--- src/rtl/hamming_secded_decoder_pkg.sv ---
// -----------------------------------------------------------------------------
// hamming_secded_decoder_pkg
// Shared definitions for the Hamming SECDED decoder and its syndrome block:
//   - code_w()          : codeword width; one extra overall-parity bit when
//                         HAMMING_SECDED_EN is defined
//   - par_w_ok()        : parity width check (2^PAR_W >= DATA_W+PAR_W+1)
//   - is_pow2()         : true for Hamming parity positions
//   - pos_to_data_idx() : Hamming position -> data bit index
//   - pos_bit()         : bit j of a Hamming position
//   - status_e          : decode status; bit 0 = corrected, bit 1 = uncorrectable
// Optional feature macro: HAMMING_SECDED_EN
// -----------------------------------------------------------------------------
package hamming_secded_decoder_pkg;

    typedef enum logic [1:0] {
        ST_CLEAN         = 2'b00,
        ST_CORRECTED     = 2'b01,
        ST_UNCORRECTABLE = 2'b10
    } status_e;

    function automatic int code_w(input int data_w, input int par_w);
`ifdef HAMMING_SECDED_EN
        return data_w + par_w + 1;
`else
        return data_w + par_w;
`endif
    endfunction

    function automatic bit is_pow2(input int unsigned x);
        return (x != 32'd0) && ((x & (x - 32'd1)) == 32'd0);
    endfunction

    function automatic bit par_w_ok(input int data_w, input int par_w);
        return (64'd1 << par_w) >= 64'(data_w + par_w + 1);
    endfunction

    // Data positions are the non-power-of-two positions in ascending order,
    // so the index is pos-1 minus the number of parity positions <= pos.
    function automatic int pos_to_data_idx(input int pos);
        int n_par;
        n_par = 0;
        for (int j = 0; j < 31; j++) begin
            n_par = n_par + (((32'd1 << j) <= 32'(pos)) ? 1 : 0);
        end
        return pos - 1 - n_par;
    endfunction

    function automatic logic pos_bit(input int pos, input int j);
        return logic'((32'(pos) >> j) & 32'd1);
    endfunction

endpackage

--- src/rtl/hamming_secded_decoder_if.sv ---
// -----------------------------------------------------------------------------
// hamming_secded_decoder_if
// Valid/ready input and output channels of the decoder.
//   master : upstream/downstream side (drives in_*, out_ready)
//   slave  : decoder side (drives in_ready, out_*)
// Codeword width follows HAMMING_SECDED_EN through code_w().
// -----------------------------------------------------------------------------
interface hamming_secded_decoder_if #(
    parameter int DATA_W = 11,
    parameter int PAR_W  = 4
);
    import hamming_secded_decoder_pkg::*;

    localparam int CODE_W = code_w(DATA_W, PAR_W);

    logic              in_valid;
    logic              in_ready;
    logic [CODE_W-1:0] in_code;
    logic              out_valid;
    logic              out_ready;
    logic [DATA_W-1:0] out_data;
    logic [PAR_W-1:0]  out_syndrome;
    logic              out_corrected;
    logic              out_uncorrectable;

    modport master (
        output in_valid, in_code, out_ready,
        input  in_ready, out_valid, out_data, out_syndrome,
               out_corrected, out_uncorrectable
    );

    modport slave (
        input  in_valid, in_code, out_ready,
        output in_ready, out_valid, out_data, out_syndrome,
               out_corrected, out_uncorrectable
    );

endinterface

--- src/rtl/hamming_secded_decoder_syndrome.sv ---
// -----------------------------------------------------------------------------
// hamming_syndrome
// Purely combinational syndrome / overall-parity generator.
//   code_i : received codeword (CODE_W bits, bit i = Hamming position i+1)
//   syn_o  : Hamming syndrome over the DATA_W+PAR_W Hamming bits
//   par_o  : XOR of every codeword bit (overall parity check)
// Codeword width follows HAMMING_SECDED_EN through code_w().
// -----------------------------------------------------------------------------
module hamming_syndrome
    import hamming_secded_decoder_pkg::*;
#(
    parameter  int DATA_W = 11,
    parameter  int PAR_W  = 4,
    localparam int CODE_W = code_w(DATA_W, PAR_W)
) (
    input  logic [CODE_W-1:0] code_i,
    output logic [PAR_W-1:0]  syn_o,
    output logic              par_o
);

    // Syndrome bit j collects every Hamming bit whose position has bit j set.
    always_comb begin
        syn_o = '0;
        for (int i = 0; i < DATA_W + PAR_W; i++) begin
            for (int j = 0; j < PAR_W; j++) begin
                syn_o[j] = syn_o[j] ^ (code_i[i] & pos_bit(i + 1, j));
            end
        end
    end

    assign par_o = ^code_i;

endmodule

--- src/rtl/hamming_secded_decoder.sv ---
// -----------------------------------------------------------------------------
// hamming_secded_decoder
// Two-stage pipelined Hamming decoder with saturating error counters.
//   clk, rst_n  : clock, synchronous active-low reset
//   bus (slave) : in_valid/in_ready/in_code, out_valid/out_ready/out_data,
//                 out_syndrome, out_corrected, out_uncorrectable
//   clr_cnt     : synchronous clear of both counters (wins over increment)
//   corr_cnt    : saturating count of corrected words delivered
//   uncorr_cnt  : saturating count of uncorrectable words delivered
// Stage 1 registers code, syndrome and overall parity; stage 2 registers the
// corrected data and status. Optional feature macro: HAMMING_SECDED_EN
// (adds an overall parity bit and double-error detection).
// -----------------------------------------------------------------------------
module hamming_secded_decoder
    import hamming_secded_decoder_pkg::*;
#(
    parameter int DATA_W = 11,
    parameter int PAR_W  = 4,
    parameter int CNT_W  = 16
) (
    input  logic                     clk,
    input  logic                     rst_n,
    hamming_secded_decoder_if.slave  bus,
    input  logic                     clr_cnt,
    output logic [CNT_W-1:0]         corr_cnt,
    output logic [CNT_W-1:0]         uncorr_cnt
);

    localparam int CODE_W = code_w(DATA_W, PAR_W);
    localparam int N      = DATA_W + PAR_W;

    if (!par_w_ok(DATA_W, PAR_W)) begin : g_par_w_check
        $fatal(1, "hamming_secded_decoder: PAR_W too small for DATA_W");
    end

    logic              s1_valid_q, s1_valid_d;
    logic [CODE_W-1:0] s1_code_q, s1_code_d;
    logic [PAR_W-1:0]  s1_syn_q, s1_syn_d;
    logic              s1_par_q, s1_par_d;
    logic              s2_valid_q, s2_valid_d;
    logic [DATA_W-1:0] s2_data_q, s2_data_d;
    logic [PAR_W-1:0]  s2_syn_q, s2_syn_d;
    status_e           s2_status_q, s2_status_d;
    logic [CNT_W-1:0]  corr_cnt_q, corr_cnt_d;
    logic [CNT_W-1:0]  uncorr_cnt_q, uncorr_cnt_d;

    logic [PAR_W-1:0]  syn_s;
    logic              par_s;
    logic              s1_adv_s, s2_adv_s, out_fire_s, in_range_s, flip_s;
    status_e           status_s;
    logic [CODE_W-1:0] fixed_s;
    logic [DATA_W-1:0] data_s;
    logic              unused_s;

    hamming_syndrome #(
        .DATA_W (DATA_W),
        .PAR_W  (PAR_W)
    ) u_syndrome (
        .code_i (bus.in_code),
        .syn_o  (syn_s),
        .par_o  (par_s)
    );

    assign s2_adv_s     = !s2_valid_q || bus.out_ready;
    assign s1_adv_s     = !s1_valid_q || s2_adv_s;
    assign bus.in_ready = rst_n && s1_adv_s;
    assign out_fire_s   = s2_valid_q && bus.out_ready;
    assign in_range_s   = (s1_syn_q != '0) && (32'(s1_syn_q) <= 32'(N));

    // Stage 1 loads whenever it is empty or drains into stage 2.
    always_comb begin
        s1_valid_d = s1_valid_q;
        s1_code_d  = s1_code_q;
        s1_syn_d   = s1_syn_q;
        s1_par_d   = s1_par_q;
        if (s1_adv_s) begin
            s1_valid_d = bus.in_valid;
            if (bus.in_valid) begin
                s1_code_d = bus.in_code;
                s1_syn_d  = syn_s;
                s1_par_d  = par_s;
            end else begin
                s1_code_d = s1_code_q;
            end
        end else begin
            s1_valid_d = s1_valid_q;
        end
    end

    // Classify the stage-1 word and decide whether a bit must be flipped.
    always_comb begin
        status_s = ST_CLEAN;
        flip_s   = 1'b0;
`ifdef HAMMING_SECDED_EN
        if (s1_par_q) begin
            if (s1_syn_q == '0) begin
                // only the overall parity bit is wrong: data already good
                status_s = ST_CORRECTED;
            end else if (in_range_s) begin
                status_s = ST_CORRECTED;
                flip_s   = 1'b1;
            end else begin
                status_s = ST_UNCORRECTABLE;
            end
        end else if (s1_syn_q != '0) begin
            // even overall parity with nonzero syndrome: double error
            status_s = ST_UNCORRECTABLE;
        end else begin
            status_s = ST_CLEAN;
        end
`else
        if (in_range_s) begin
            status_s = ST_CORRECTED;
            flip_s   = 1'b1;
        end else if (s1_syn_q != '0) begin
            status_s = ST_UNCORRECTABLE;
        end else begin
            status_s = ST_CLEAN;
        end
`endif
    end

    // Flip the erroneous position and gather the data positions.
    always_comb begin
        if (flip_s) begin
            fixed_s = s1_code_q ^ (CODE_W'(1'b1) << (s1_syn_q - PAR_W'(1'b1)));
        end else begin
            fixed_s = s1_code_q;
        end
        data_s = '0;
        for (int pos = 1; pos <= N; pos++) begin
            if (!is_pow2(pos)) begin
                data_s[pos_to_data_idx(pos)] = fixed_s[pos - 1];
            end else begin
                // parity position: carries no data
            end
        end
    end

`ifdef HAMMING_SECDED_EN
    assign unused_s = ^fixed_s;
`else
    assign unused_s = (^fixed_s) ^ s1_par_q;
`endif

    // Stage 2 advances when empty or when the consumer takes the result.
    always_comb begin
        s2_valid_d  = s2_valid_q;
        s2_data_d   = s2_data_q;
        s2_syn_d    = s2_syn_q;
        s2_status_d = s2_status_q;
        if (s2_adv_s) begin
            s2_valid_d = s1_valid_q;
            if (s1_valid_q) begin
                s2_data_d   = data_s;
                s2_syn_d    = s1_syn_q;
                s2_status_d = status_s;
            end else begin
                s2_data_d = s2_data_q;
            end
        end else begin
            s2_valid_d = s2_valid_q;
        end
    end

    // Saturating counters bumped on the output handshake; clear has priority.
    always_comb begin
        corr_cnt_d   = corr_cnt_q;
        uncorr_cnt_d = uncorr_cnt_q;
        if (clr_cnt) begin
            corr_cnt_d   = '0;
            uncorr_cnt_d = '0;
        end else begin
            if (out_fire_s && (s2_status_q == ST_CORRECTED) && (corr_cnt_q != '1)) begin
                corr_cnt_d = corr_cnt_q + CNT_W'(1'b1);
            end else begin
                corr_cnt_d = corr_cnt_q;
            end
            if (out_fire_s && (s2_status_q == ST_UNCORRECTABLE) && (uncorr_cnt_q != '1)) begin
                uncorr_cnt_d = uncorr_cnt_q + CNT_W'(1'b1);
            end else begin
                uncorr_cnt_d = uncorr_cnt_q;
            end
        end
    end

    // Pipeline and counter registers with synchronous reset.
    always_ff @(posedge clk) begin
        if (!rst_n) begin
            s1_valid_q   <= 1'b0;
            s1_code_q    <= '0;
            s1_syn_q     <= '0;
            s1_par_q     <= 1'b0;
            s2_valid_q   <= 1'b0;
            s2_data_q    <= '0;
            s2_syn_q     <= '0;
            s2_status_q  <= ST_CLEAN;
            corr_cnt_q   <= '0;
            uncorr_cnt_q <= '0;
        end else begin
            s1_valid_q   <= s1_valid_d;
            s1_code_q    <= s1_code_d;
            s1_syn_q     <= s1_syn_d;
            s1_par_q     <= s1_par_d;
            s2_valid_q   <= s2_valid_d;
            s2_data_q    <= s2_data_d;
            s2_syn_q     <= s2_syn_d;
            s2_status_q  <= s2_status_d;
            corr_cnt_q   <= corr_cnt_d;
            uncorr_cnt_q <= uncorr_cnt_d;
        end
    end

    assign bus.out_valid         = s2_valid_q;
    assign bus.out_data          = s2_data_q;
    assign bus.out_syndrome      = s2_syn_q;
    assign bus.out_corrected     = s2_status_q[0];
    assign bus.out_uncorrectable = s2_status_q[1];
    assign corr_cnt              = corr_cnt_q;
    assign uncorr_cnt            = uncorr_cnt_q;

endmodule

--- src/flat_wrapper.sv ---
// flat-port wrapper written by rule: the top's interface ports become plain ports
module hamming_secded_decoder_flat import hamming_secded_decoder_pkg::*;
#(
    parameter int DATA_W = 11,
    parameter int PAR_W  = 4,
    parameter int CNT_W  = 16
)
  (clk, rst_n, clr_cnt, corr_cnt, uncorr_cnt, bus_in_valid, bus_in_code, bus_out_ready, bus_in_ready, bus_out_valid, bus_out_data, bus_out_syndrome, bus_out_corrected, bus_out_uncorrectable);
  hamming_secded_decoder_if #(.DATA_W(DATA_W), .PAR_W(PAR_W)) bus_i ();
  input  logic clk;
  input  logic rst_n;
  input  logic clr_cnt;
  output logic [CNT_W-1:0] corr_cnt;
  output logic [CNT_W-1:0] uncorr_cnt;
  input wire logic [$bits(bus_i.in_valid)-1:0] bus_in_valid;
  input wire logic [$bits(bus_i.in_code)-1:0] bus_in_code;
  input wire logic [$bits(bus_i.out_ready)-1:0] bus_out_ready;
  output wire logic [$bits(bus_i.in_ready)-1:0] bus_in_ready;
  output wire logic [$bits(bus_i.out_valid)-1:0] bus_out_valid;
  output wire logic [$bits(bus_i.out_data)-1:0] bus_out_data;
  output wire logic [$bits(bus_i.out_syndrome)-1:0] bus_out_syndrome;
  output wire logic [$bits(bus_i.out_corrected)-1:0] bus_out_corrected;
  output wire logic [$bits(bus_i.out_uncorrectable)-1:0] bus_out_uncorrectable;
  assign bus_i.in_valid = bus_in_valid;
  assign bus_i.in_code = bus_in_code;
  assign bus_i.out_ready = bus_out_ready;
  assign bus_in_ready = bus_i.in_ready;
  assign bus_out_valid = bus_i.out_valid;
  assign bus_out_data = bus_i.out_data;
  assign bus_out_syndrome = bus_i.out_syndrome;
  assign bus_out_corrected = bus_i.out_corrected;
  assign bus_out_uncorrectable = bus_i.out_uncorrectable;
  hamming_secded_decoder #(.DATA_W(DATA_W), .PAR_W(PAR_W), .CNT_W(CNT_W)) u_core (.clk(clk), .rst_n(rst_n), .bus(bus_i), .clr_cnt(clr_cnt), .corr_cnt(corr_cnt), .uncorr_cnt(uncorr_cnt));
endmodule
--- config.mk ---
export PLATFORM = asap7
export DESIGN_NAME = hamming_secded_decoder_flat
export DESIGN_NICKNAME = d
export VERILOG_FILES = /design/src/rtl/hamming_secded_decoder_pkg.sv /design/src/rtl/hamming_secded_decoder_if.sv /design/src/rtl/hamming_secded_decoder_syndrome.sv /design/src/rtl/hamming_secded_decoder.sv /design/src/flat_wrapper.sv
export SDC_FILE = /design/constraint.sdc
export NUM_CORES = 1
export LEC_CHECK = 0
export ABC_AREA = 1
export BUFFER_PORTS_ARGS = -buffer_cell BUFx2_ASAP7_75t_R
export CORE_MARGIN = 0.75
export CORE_UTILIZATION = 45
export CORNER = TC
export DETAILED_ROUTE_END_ITERATION = 8
export PLACE_DENSITY_LB_ADDON = 0.15
export RECOVER_POWER = 100
export SYNTH_ARGS = -nofsm -noshare
export SYNTH_HDL_FRONTEND = slang
export SYNTH_SLANG_ARGS = --single-unit
--- constraint.sdc ---
# times in ps, capacitances in fF
create_clock -name clk -period 280 [get_ports clk]
set_input_delay 70 -clock clk [delete_from_list [all_inputs] [get_ports clk]]
set_output_delay 70 -clock clk [all_outputs]
set_load 2 [all_outputs]
==> qor.yml, run 1 <==
grt_pass1_vias: 2643
fin_area_sq_um: 50.3
yosys_warnings: 1
grt_pass1_wl_mm: 1.18
cp-start-kind: "register"
yosysMostFrequentCell: "DFFHQNx1"
post-route-util_pct: 52.6
fmax_ghz: 3.67
ys_ff_latch: 49
grt_setup_unrepaired: "yes"
syn_avg_cell_area_sq_um: 0.125
pwr-share-comb_pct: 23.9
finClkSkew_ps: 7.81
rows: 36
crit_top_cell: "NOR2x1"
finalPower_uw: 437
leakagePower_nw: 42.7
final.min_clock_period_ps: 273
critPathMaxFanout: 2
p_sw_share_pct: 30.7
place_area_sq_um: 49.3
powerDensity_nw_per_um2: 8690
area_growth_pct: 14.3
min_path_type: "input pin to register"
viasPerCell: 5.88
finalSetupViolCount: 0
whs_ps: 25.8
intPower_uw: 303
syn_inst: 353
seqPwrFrac_pct: 52.6
synth_area_leaders: "DFFHQNx1 33%, XOR2x2 9.1%, OA21x2 7.4%, NAND2x1 6.6%, NOR2x1 6.4%"
async_flop_share_pct: 0
status: "finished clean"
m2Wirelength_um: 363
die_w_um: 11.4
wl_um: 742
m4_length_um: 50
path_buf_inv: 1
crit_type: "register to output port"
peakVddDrop_uv: 2950
cts_made_buffers: 5
p_sw_uw: 134
cap_violations: 0
relSlewSlack_pct: 65.3
cp.arrival_ps: 203
gp_congestion: 0.541
io_pins: 71
post-dp-hpwl_um: 581
drt-initial-drc-count: 70
synth_ff_type: "DFFHQNx1"
route.detailed.drc: 0
cts_num_sinks: 49
cp.required_ps: 210
core-area_sq_um: 95.5
cts_tree: "built"
slew_viol_final: 0
die_h_um: 11.4
port_buffers: 53
cts.path.max_buffers: 2
finalCritPeriodShare_pct: 97.4
crit_chain: "NOR2x1 -> AND2x2 -> NOR2x1 -> BUFx3"
grt_max_degree: 30
grt.overflow.total: 0
htree_levels: 2
layout-drive-gt1-share_pct: 43.1
start_util_pct: 46.0
m3RoutedLength_um: 299
synth_common_cells: "49 x DFFHQNx1, 47 x INVx1, 33 x NAND2x1"
die_area_sq_um: 130
slowest_stage: "DFFHQNx1"
end_kind: "output port"
cts_root_buf: "BUFx2"
setup_slack_ps: 7.15
yosysTopAreaCellShare_pct: 32.5
clk_pin_slew_worst_paths_ps: 51
clock_latency_ps: 62
wire_per_inst_um: 1.53
worst_pin_slew_ps: 111
grt_usage_pct: 7.15
power.share.clock_pct: 23.5
fin_nets: 432
diodes: 0
yosysSeqAreaShare_pct: 32.5
yosys.area.top_type: "DFFHQNx1"
vias: 2850
max_stage_delay_ps: 67
drtPass1Iterations: 2
place_ws_ps: 25.0
hold_viol_final: 0
reg2reg_slack_ps: 9
synthDistinctLibCells: 25
cp_top_family: "flip-flops"
syn_area_sq_um: 44.0
postRouteAntennaNets: 0
[power by group through the flow]
stage	Clock (mW)	Combinational, mW	Sequential [mW]
floorplan	0	0.0897	0.238
global placement	0	0.104	0.239
detailed placement	0	0.104	0.239
CTS	0.105	0.105	0.230
global route	0.111	0.110	0.231
finish	0.103	0.104	0.230
[routing by layer]
metal  GRT usage [%]  share of wire (%)  vias up
M7                 0                  0        -
M6                 0                  0        0
M5              2.22                3.8        0
M4              1.89                6.7       38
M3              12.0                 40      117
M2              19.1                 49     1496
M1                 -                  -     1199
[flip-flops by register name, indices dropped and copies added (netlist names)]
| name | count |
|---|---|
| u_core.s1_code_q | 11 |
| u_core.corr_cnt | 16 |
| u_core.bus.out_syndrome | 4 |
| u_core.s1_valid_q | 1 |
| u_core.bus.out_valid | 1 |
| u_core.s2_status_q | 1 |
| u_core.s1_syn_q | 4 |
| u_core.bus.out_data | 11 |
[timing repair]
item,in CTS,in global routing
resized for setup,0,3
setup buffers,2,0
setup endpoints to repair,1,2
pin swaps,1,2
cloned,0,0
hold buffers,0,0
[through the flow]
step / instances / TNS [ps]
detailed placement: 475 / 0
floorplan: 369 / 0
global placement: 475 / 0
finish: 485 / 0
CTS: 485 / 0
global route: 485 / -2.32
[logic make-up (layout without fill, tap and decap cells)]
group | after synthesis | after routing | synth area share (%)
simple gates | 99 | 99 | 21.4
compound gates | 87 | 87 | 21.6
buf+inv | 78 | 122 | 10.2
flops | 49 | 49 | 32.5
xor+xnor | 39 | 39 | 14.2
other cells | 1 | 17 | 0.0995
[cell type report]
type                            instances  area [sq um]
Inverter                               50          2.30
Timing Repair Buffer                   64          4.86
Fill cell                             548          45.3
Tap cell                               72          2.10
Sequential cell                        49          14.3
Clock inverter                          3         0.510
Tie cell                               17         0.744
Multi-Input combinational cell        225          25.1
Clock buffer                            5         0.365
[layout by cell type (no fill, tap or decap), drive strengths merged]
cell type,n
AND4,4
AND2,11
NAND3,2
NOR3,1
OA21,32
XOR2,25
TIELO,17
NOR2,39
AO21,7
BUF,69
CKINVDC,1
OR4,1
OAI21,18
AOI21,18
OA211,12
NAND2,34
INV,52
XNOR2,14
DFFHQN,49
AND3,7
[path summary, 6_finish.rpt]
check / start / end / cells past startpoint
setup / recovery: u_core.bus.out_valid$_SDFFE_PN0P_ / bus_in_ready / 4
setup reg to reg: u_core.corr_cnt[0]$_SDFFE_PP0P_ / u_core.corr_cnt[3]$_SDFFE_PP0P_ / 7
hold reg to reg: u_core.corr_cnt[6]$_SDFFE_PP0P_ / u_core.corr_cnt[6]$_SDFFE_PP0P_ / 1
hold / removal: bus_in_valid / u_core.s1_valid_q$_SDFFE_PN0P_ / 2
(Power assumes the default switching activity.)
==> run 2: changes to the inputs <==
CTS_BUF_LIST = BUFx8_ASAP7_75t_R   (was default)
==> run 2 against run 1 <==
  * Clock-buffer cell count stayed put
  * Global-route usage hardly changed
  * Hold slack better by 17 ps
  * Cell count decreased by 0.41%
  * Power increased by 10%
  * Critical endpoint unchanged
==> qor.yml, run 2 (same netlist as run 1, synthesis figures left out) <==
die_h_um: 11.4  # unchanged
grt_setup_unrepaired: "no"  # was yes
cp.arrival_ps: 201  # was 203 ps
area_growth_pct: 15.0  # was 14.3%
wl_um: 737  # was 742 um
whs_ps: 42.9  # was 25.8 ps
r2r_start: "u_core.corr_cnt[0]$_SDFFE_PP0P_"  # unchanged
fin_nets: 430  # was 432
finalSetupViolCount: 0  # unchanged
gp_congestion: 0.541  # unchanged
cts_made_buffers: 5  # unchanged
final_common_cell: "BUFx2"  # unchanged
n_fill_cell: 542  # was 548
die_w_um: 11.4  # unchanged
status: "finished clean"  # unchanged
clk_pin_slew_worst_paths_ps: 21  # was 51 ps
rr_worst_depth: 8  # was 7
finalCritPeriodShare_pct: 96.9  # was 97.4%
diodes: 0  # unchanged
cp.required_ps: 210  # about the same
grt.overflow.total: 0  # unchanged
cts_tree: "built"  # unchanged
cts.path.max_buffers: 2  # unchanged
viasPerCell: 5.89  # was 5.88
port_buffers: 53  # unchanged
min_path_type: "input pin to register"  # unchanged
final.min_clock_period_ps: 271  # was 273 ps
rows: 36  # unchanged
relSlewSlack_pct: 65.5  # was 65.3%
cts_num_sinks: 49  # unchanged
clock_latency_ps: 51  # was 62 ps
largest_reg_flops: 16  # unchanged
max_stage_delay_ps: 62  # was 67 ps
fin_area_sq_um: 50.5  # was 50.3 sq um
slowest_stage: "DFFHQNx1"  # unchanged
worst_pin_slew_ps: 110  # was 111 ps
hold_start: "bus_in_valid"  # unchanged
m3RoutedLength_um: 294  # was 299 um
post-dp-hpwl_um: 581  # unchanged
startpoint: "u_core.bus.out_valid$_SDFFE_PN0P_"  # unchanged
fmax_ghz: 3.68  # was 3.67 GHz
cp-start-kind: "register"  # unchanged
grt_pass1_wl_mm: 1.17  # was 1.18 mm
m2Wirelength_um: 362  # was 363 um
holdBufCountCts: 0  # unchanged
critPathMaxFanout: 4  # was 2
top_layer: "M5"  # unchanged
layout-drive-gt1-share_pct: 42.3  # was 43.1%
dpl.cell_count: 475  # unchanged
postRouteAntennaNets: 0  # unchanged
route.detailed.drc: 0  # unchanged
hold_viol_final: 0  # unchanged
die_area_sq_um: 130  # unchanged
cts_root_buf: "BUFx8"  # was BUFx2
final-instance-count-excl-fill: 483  # was 485
io_pins: 71  # unchanged
post-route-util_pct: 52.9  # was 52.6%
cts_resized: 0  # unchanged
finalSetupTns_ps: 0  # unchanged
cts_setup_buffers: 0  # was 2
drt-initial-drc-count: 73  # was 70
htree_levels: 2  # unchanged
holdPathEnd: "u_core.s1_valid_q$_SDFFE_PN0P_"  # unchanged
drtPass1Iterations: 2  # unchanged
end_kind: "output port"  # unchanged
grt_usage_pct: 7.11  # was 7.15%
cap_violations: 0  # unchanged
slew_viol_final: 0  # unchanged
crit_chain: "NOR2x1 -> AND2x2 -> NOR2x1 -> BUFx2"  # was NOR2x1 -> AND2x2 -> NOR2x1 -> BUFx3
peakVddDrop_uv: 4160  # was 2950 uV
leakagePower_nw: 43.1  # was 42.7 nW
powerDensity_nw_per_um2: 9530  # was 8690 nW/um^2
crit_type: "register to output port"  # unchanged
finClkSkew_ps: 4.27  # was 7.81 ps
core-area_sq_um: 95.5  # unchanged
m4_length_um: 52  # was 50 um
r2r-end: "u_core.corr_cnt[13]$_SDFFE_PP0P_"  # was u_core.corr_cnt[3]$_SDFFE_PP0P_
holdPathStages: 2  # unchanged
grt_pass1_vias: 2605  # was 2643
crit_top_cell: "NOR2x1"  # unchanged
place_area_sq_um: 49.3  # unchanged
wire_per_inst_um: 1.53  # about the same
grt_max_degree: 30  # unchanged
start_util_pct: 46.0  # unchanged
layout_common_cells: "57 x BUFx2, 49 x DFFHQNx1, 47 x INVx1"  # was 60 x BUFx2, 49 x DFFHQNx1, 45 x INVx1
reg2reg_slack_ps: 10  # was 9 ps
vias: 2845  # was 2850
run 2: layout make-up:
type	count	area [sq um]	share of cell area (%)
Clock buffer	5	0.875	1.73
Clock inverter	3	0.510	1.01
Inverter	50	2.27	4.50
Multi-Input combinational cell	225	25.1	49.7
Sequential cell	49	14.3	28.3
Tap cell	72	2.10	4.15
Tie cell	17	0.744	1.47
Timing Repair Buffer	62	4.65	9.20
run 2: layer usage:
metal	vias to the layer above	global-route usage, %
M5	0	2.22
M4	37	1.89
M2	1492	19.3
M6	0	0
M1	1195	-
M7	-	0
M3	121	11.6
run 2: worst max-delay path by stage:
stage                                             endpoint  slack, ps  cells after the start
after floorplan           u_core.corr_cnt[13]$_SDFFE_PP0P_          7                      7
after global placement    u_core.corr_cnt[13]$_SDFFE_PP0P_         29                      7
after detailed placement  u_core.corr_cnt[13]$_SDFFE_PP0P_         25                      7
after CTS                                     bus_in_ready          8                      4
after global routing                          bus_in_ready        0.6                      4
final                                         bus_in_ready          9                      4
run 2: per-stage QoR:
step	power [mW]	worst slack (ps)
4_1_cts	0.485	8.11
6_report	0.482	8.57
3_5_place_dp	0.344	25.0
5_1_grt	0.497	0.643
3_3_place_gp	0.343	28.6
2_1_floorplan	0.327	6.64
run 2: worst max-delay path, delay by kind of cell (launching register included):
kind | cells | cell delay [ps]
flip-flops | 1 | 62
AND/OR/NAND/NOR | 3 | 63
buffers and inverters | 1 | 25
run 2: power by group:
part | internal, mW | switching (mW)
Combinational | 0.0570 | 0.0465
Clock | 0.0680 | 0.0791
Sequential | 0.221 | 0.0102
==> run 3: changes to the inputs <==
CORE_ASPECT_RATIO = 0.6   (was default)
==> run 3 against run 2 <==
  * Clock-buffer cell count is the same
  * Combinational power is essentially flat
  * Clock power is essentially flat
  * Global-route usage grew 0.59 points
  * Highest routed layer unchanged
  * Largest power group unchanged
==> qor.yml, run 3 (same netlist as run 1, synthesis figures left out) <==
status: "finished clean"  # unchanged
whs_ps: 45.0  # was 42.9 ps
fin_area_sq_um: 50.1  # was 50.5 sq um
io_pins: 71  # unchanged
r2r-end: "u_core.corr_cnt[2]$_SDFFE_PP0P_"  # was u_core.corr_cnt[13]$_SDFFE_PP0P_
finalSetupViolCount: 0  # unchanged
cp_num_cells: 4  # unchanged
rows: 28  # was 36
final-instance-count-excl-fill: 470  # was 483
worst_pin_slew_ps: 67.6  # was 110 ps
grt_pass1_wl_mm: 1.29  # was 1.17 mm
rr_worst_depth: 7  # was 8
cp.arrival_ps: 202  # was 201 ps
cts.path.max_buffers: 2  # unchanged
cts_resized: 0  # unchanged
wl_um: 807  # was 737 um
cts_made_buffers: 5  # unchanged
final.min_clock_period_ps: 272  # was 271 ps
vias: 2983  # was 2845
relSlewSlack_pct: 78.9  # was 65.5%
die_h_um: 9.16  # was 11.4 um
grt_pass1_vias: 2672  # was 2605
slew_viol_final: 0  # unchanged
layout_common_cells: "58 x BUFx2, 49 x DFFHQNx1, 47 x INVx1"  # was 57 x BUFx2, 49 x DFFHQNx1, 47 x INVx1
fin_nets: 433  # was 430
cts_tree: "built"  # unchanged
crit_type: "register to output port"  # unchanged
cp.required_ps: 210  # about the same
cap_violations: 0  # unchanged
die_w_um: 14.3  # was 11.4 um
largest_reg_flops: 16  # unchanged
hold_viol_final: 0  # unchanged
post-route-util_pct: 52.0  # was 52.9%
critPathMaxFanout: 4  # unchanged
setup_slack_ps: 7.68  # was 8.57 ps
finClkSkew_ps: 3.03  # was 4.27 ps
viasPerCell: 6.35  # was 5.89
place_ws_ps: 23.0  # was 25.0 ps
grt.overflow.total: 0  # unchanged
post-dp-hpwl_um: 647  # was 581 um
max_stage_delay_ps: 61  # was 62 ps
route.detailed.drc: 0  # unchanged
final_common_cell: "BUFx2"  # unchanged
clock_latency_ps: 50  # was 51 ps
holdPathStages: 2  # unchanged
grt_usage_pct: 7.70  # was 7.11%
start_util_pct: 45.6  # was 46.0%
diodes: 0  # unchanged
layout-drive-gt1-share_pct: 43.0  # was 42.3%
core-area_sq_um: 96.3  # was 95.5 sq um
htree_levels: 2  # unchanged
cp-start-kind: "register"  # unchanged
cts_root_buf: "BUFx8"  # unchanged
min_path_type: "input pin to register"  # unchanged
grt_setup_unrepaired: "no"  # unchanged
port_buffers: 53  # unchanged
grt_max_degree: 30  # unchanged
dpl.cell_count: 462  # was 475
reg2reg_slack_ps: 17  # was 10 ps
powerDensity_nw_per_um2: 9590  # was 9530 nW/um^2
clk_pin_slew_worst_paths_ps: 20  # was 21 ps
finalCritPeriodShare_pct: 97.3  # was 96.9%
slowest_stage: "DFFHQNx1"  # unchanged
cp_top_family: "simple AND/OR/NAND/NOR gates"  # unchanged
path_buf_inv: 1  # unchanged
endpoint: "bus_in_ready"  # unchanged
area_growth_pct: 13.9  # was 15.0%
end_kind: "output port"  # unchanged
finalSetupTns_ps: 0  # unchanged
postRouteAntennaNets: 0  # unchanged
finalPower_uw: 480  # was 482 uW
fmax_ghz: 3.67  # was 3.68 GHz
crit_chain: "NOR2x1 -> AND2x2 -> NOR2x1 -> BUFx2"  # unchanged
drtPass1Iterations: 4  # was 2
drt-initial-drc-count: 65  # was 73
place_area_sq_um: 49.1  # was 49.3 sq um
cts_setup_buffers: 0  # unchanged
r2r_start: "u_core.corr_cnt[0]$_SDFFE_PP0P_"  # unchanged
holdBufCountCts: 0  # unchanged
leakagePower_nw: 43.3  # was 43.1 nW
gp_congestion: 0.569  # was 0.541
startpoint: "u_core.bus.out_valid$_SDFFE_PN0P_"  # unchanged
cts_num_sinks: 49  # unchanged
die_area_sq_um: 131  # was 130 sq um
crit_top_cell: "NOR2x1"  # unchanged
peakVddDrop_uv: 3270  # was 4160 uV
n_fill_cell: 531  # was 542
wire_per_inst_um: 1.72  # was 1.53 um
## run 3: cell types whose count changed in the layout (fill, tap and decap cells not counted)
cell          change
NOR2x2            +1
BUFx2             +1
INVx2             +1
INVx3             -1
BUFx3             +3
INVx4             +1
NOR2x1            -1
BUFx6f            -1
CKINVDCx5p33      -1
## run 3: routing by layer
| metal | vias up | GRT usage [%] | share of wire, % | wire length [um] |
|---|---|---|---|---|
| M1 | 1201 | - | - | - |
| M2 | 1579 | 22.9 | 53 | 431 |
| M3 | 168 | 10.4 | 35 | 282 |
| M4 | 35 | 2.85 | 9.0 | 73 |
| M5 | 0 | 1.89 | 2.5 | 20 |
| M6 | 0 | 0 | 0 | 0 |
| M7 | - | 0 | 0 | 0 |
## run 3: cell type report
type | instances | area (sq um) | share of cell area [%]
clock buffer | 5 | 0.875 | 1.75
tie | 17 | 0.744 | 1.49
inverter | 50 | 2.27 | 4.54
sequential | 49 | 14.3 | 28.5
timing repair buffer | 65 | 4.84 | 9.67
clock inverter | 3 | 0.262 | 0.524
tap | 56 | 1.63 | 3.26
multi-input combinational | 225 | 25.2 | 50.2
## run 3: worst reg2reg max path: stages, from the launching register on
cell and delay (ps):
DFFHQNx1 73, NOR2x2 32, NAND2x2 30, NOR2x2 27
AOI21x1 18, BUFx2 39, AOI21x1 22, NOR2x2 12
## run 3: worst min path at each step
| stage | from | end |
|---|---|---|
| 3_5_place_dp | u_core.corr_cnt[15]$_SDFFE_PP0P_ | u_core.corr_cnt[15]$_SDFFE_PP0P_ |
| 3_3_place_gp | u_core.s1_valid_q$_SDFFE_PN0P_ | u_core.bus.out_valid$_SDFFE_PN0P_ |
| 2_1_floorplan | u_core.corr_cnt[6]$_SDFFE_PP0P_ | u_core.corr_cnt[6]$_SDFFE_PP0P_ |
| 5_1_grt | bus_in_valid | u_core.s1_valid_q$_SDFFE_PN0P_ |
| 6_report | bus_in_valid | u_core.s1_valid_q$_SDFFE_PN0P_ |
| 4_1_cts | bus_in_valid | u_core.s1_valid_q$_SDFFE_PN0P_ |
## run 3: report_power, final
| part | leakage [nW] | internal (mW) | switching [mW] |
|---|---|---|---|
| combinational | 30.8 | 0.0573 | 0.0478 |
| sequential | 11.0 | 0.221 | 0.0100 |
| clock | 1.50 | 0.0666 | 0.0773 |
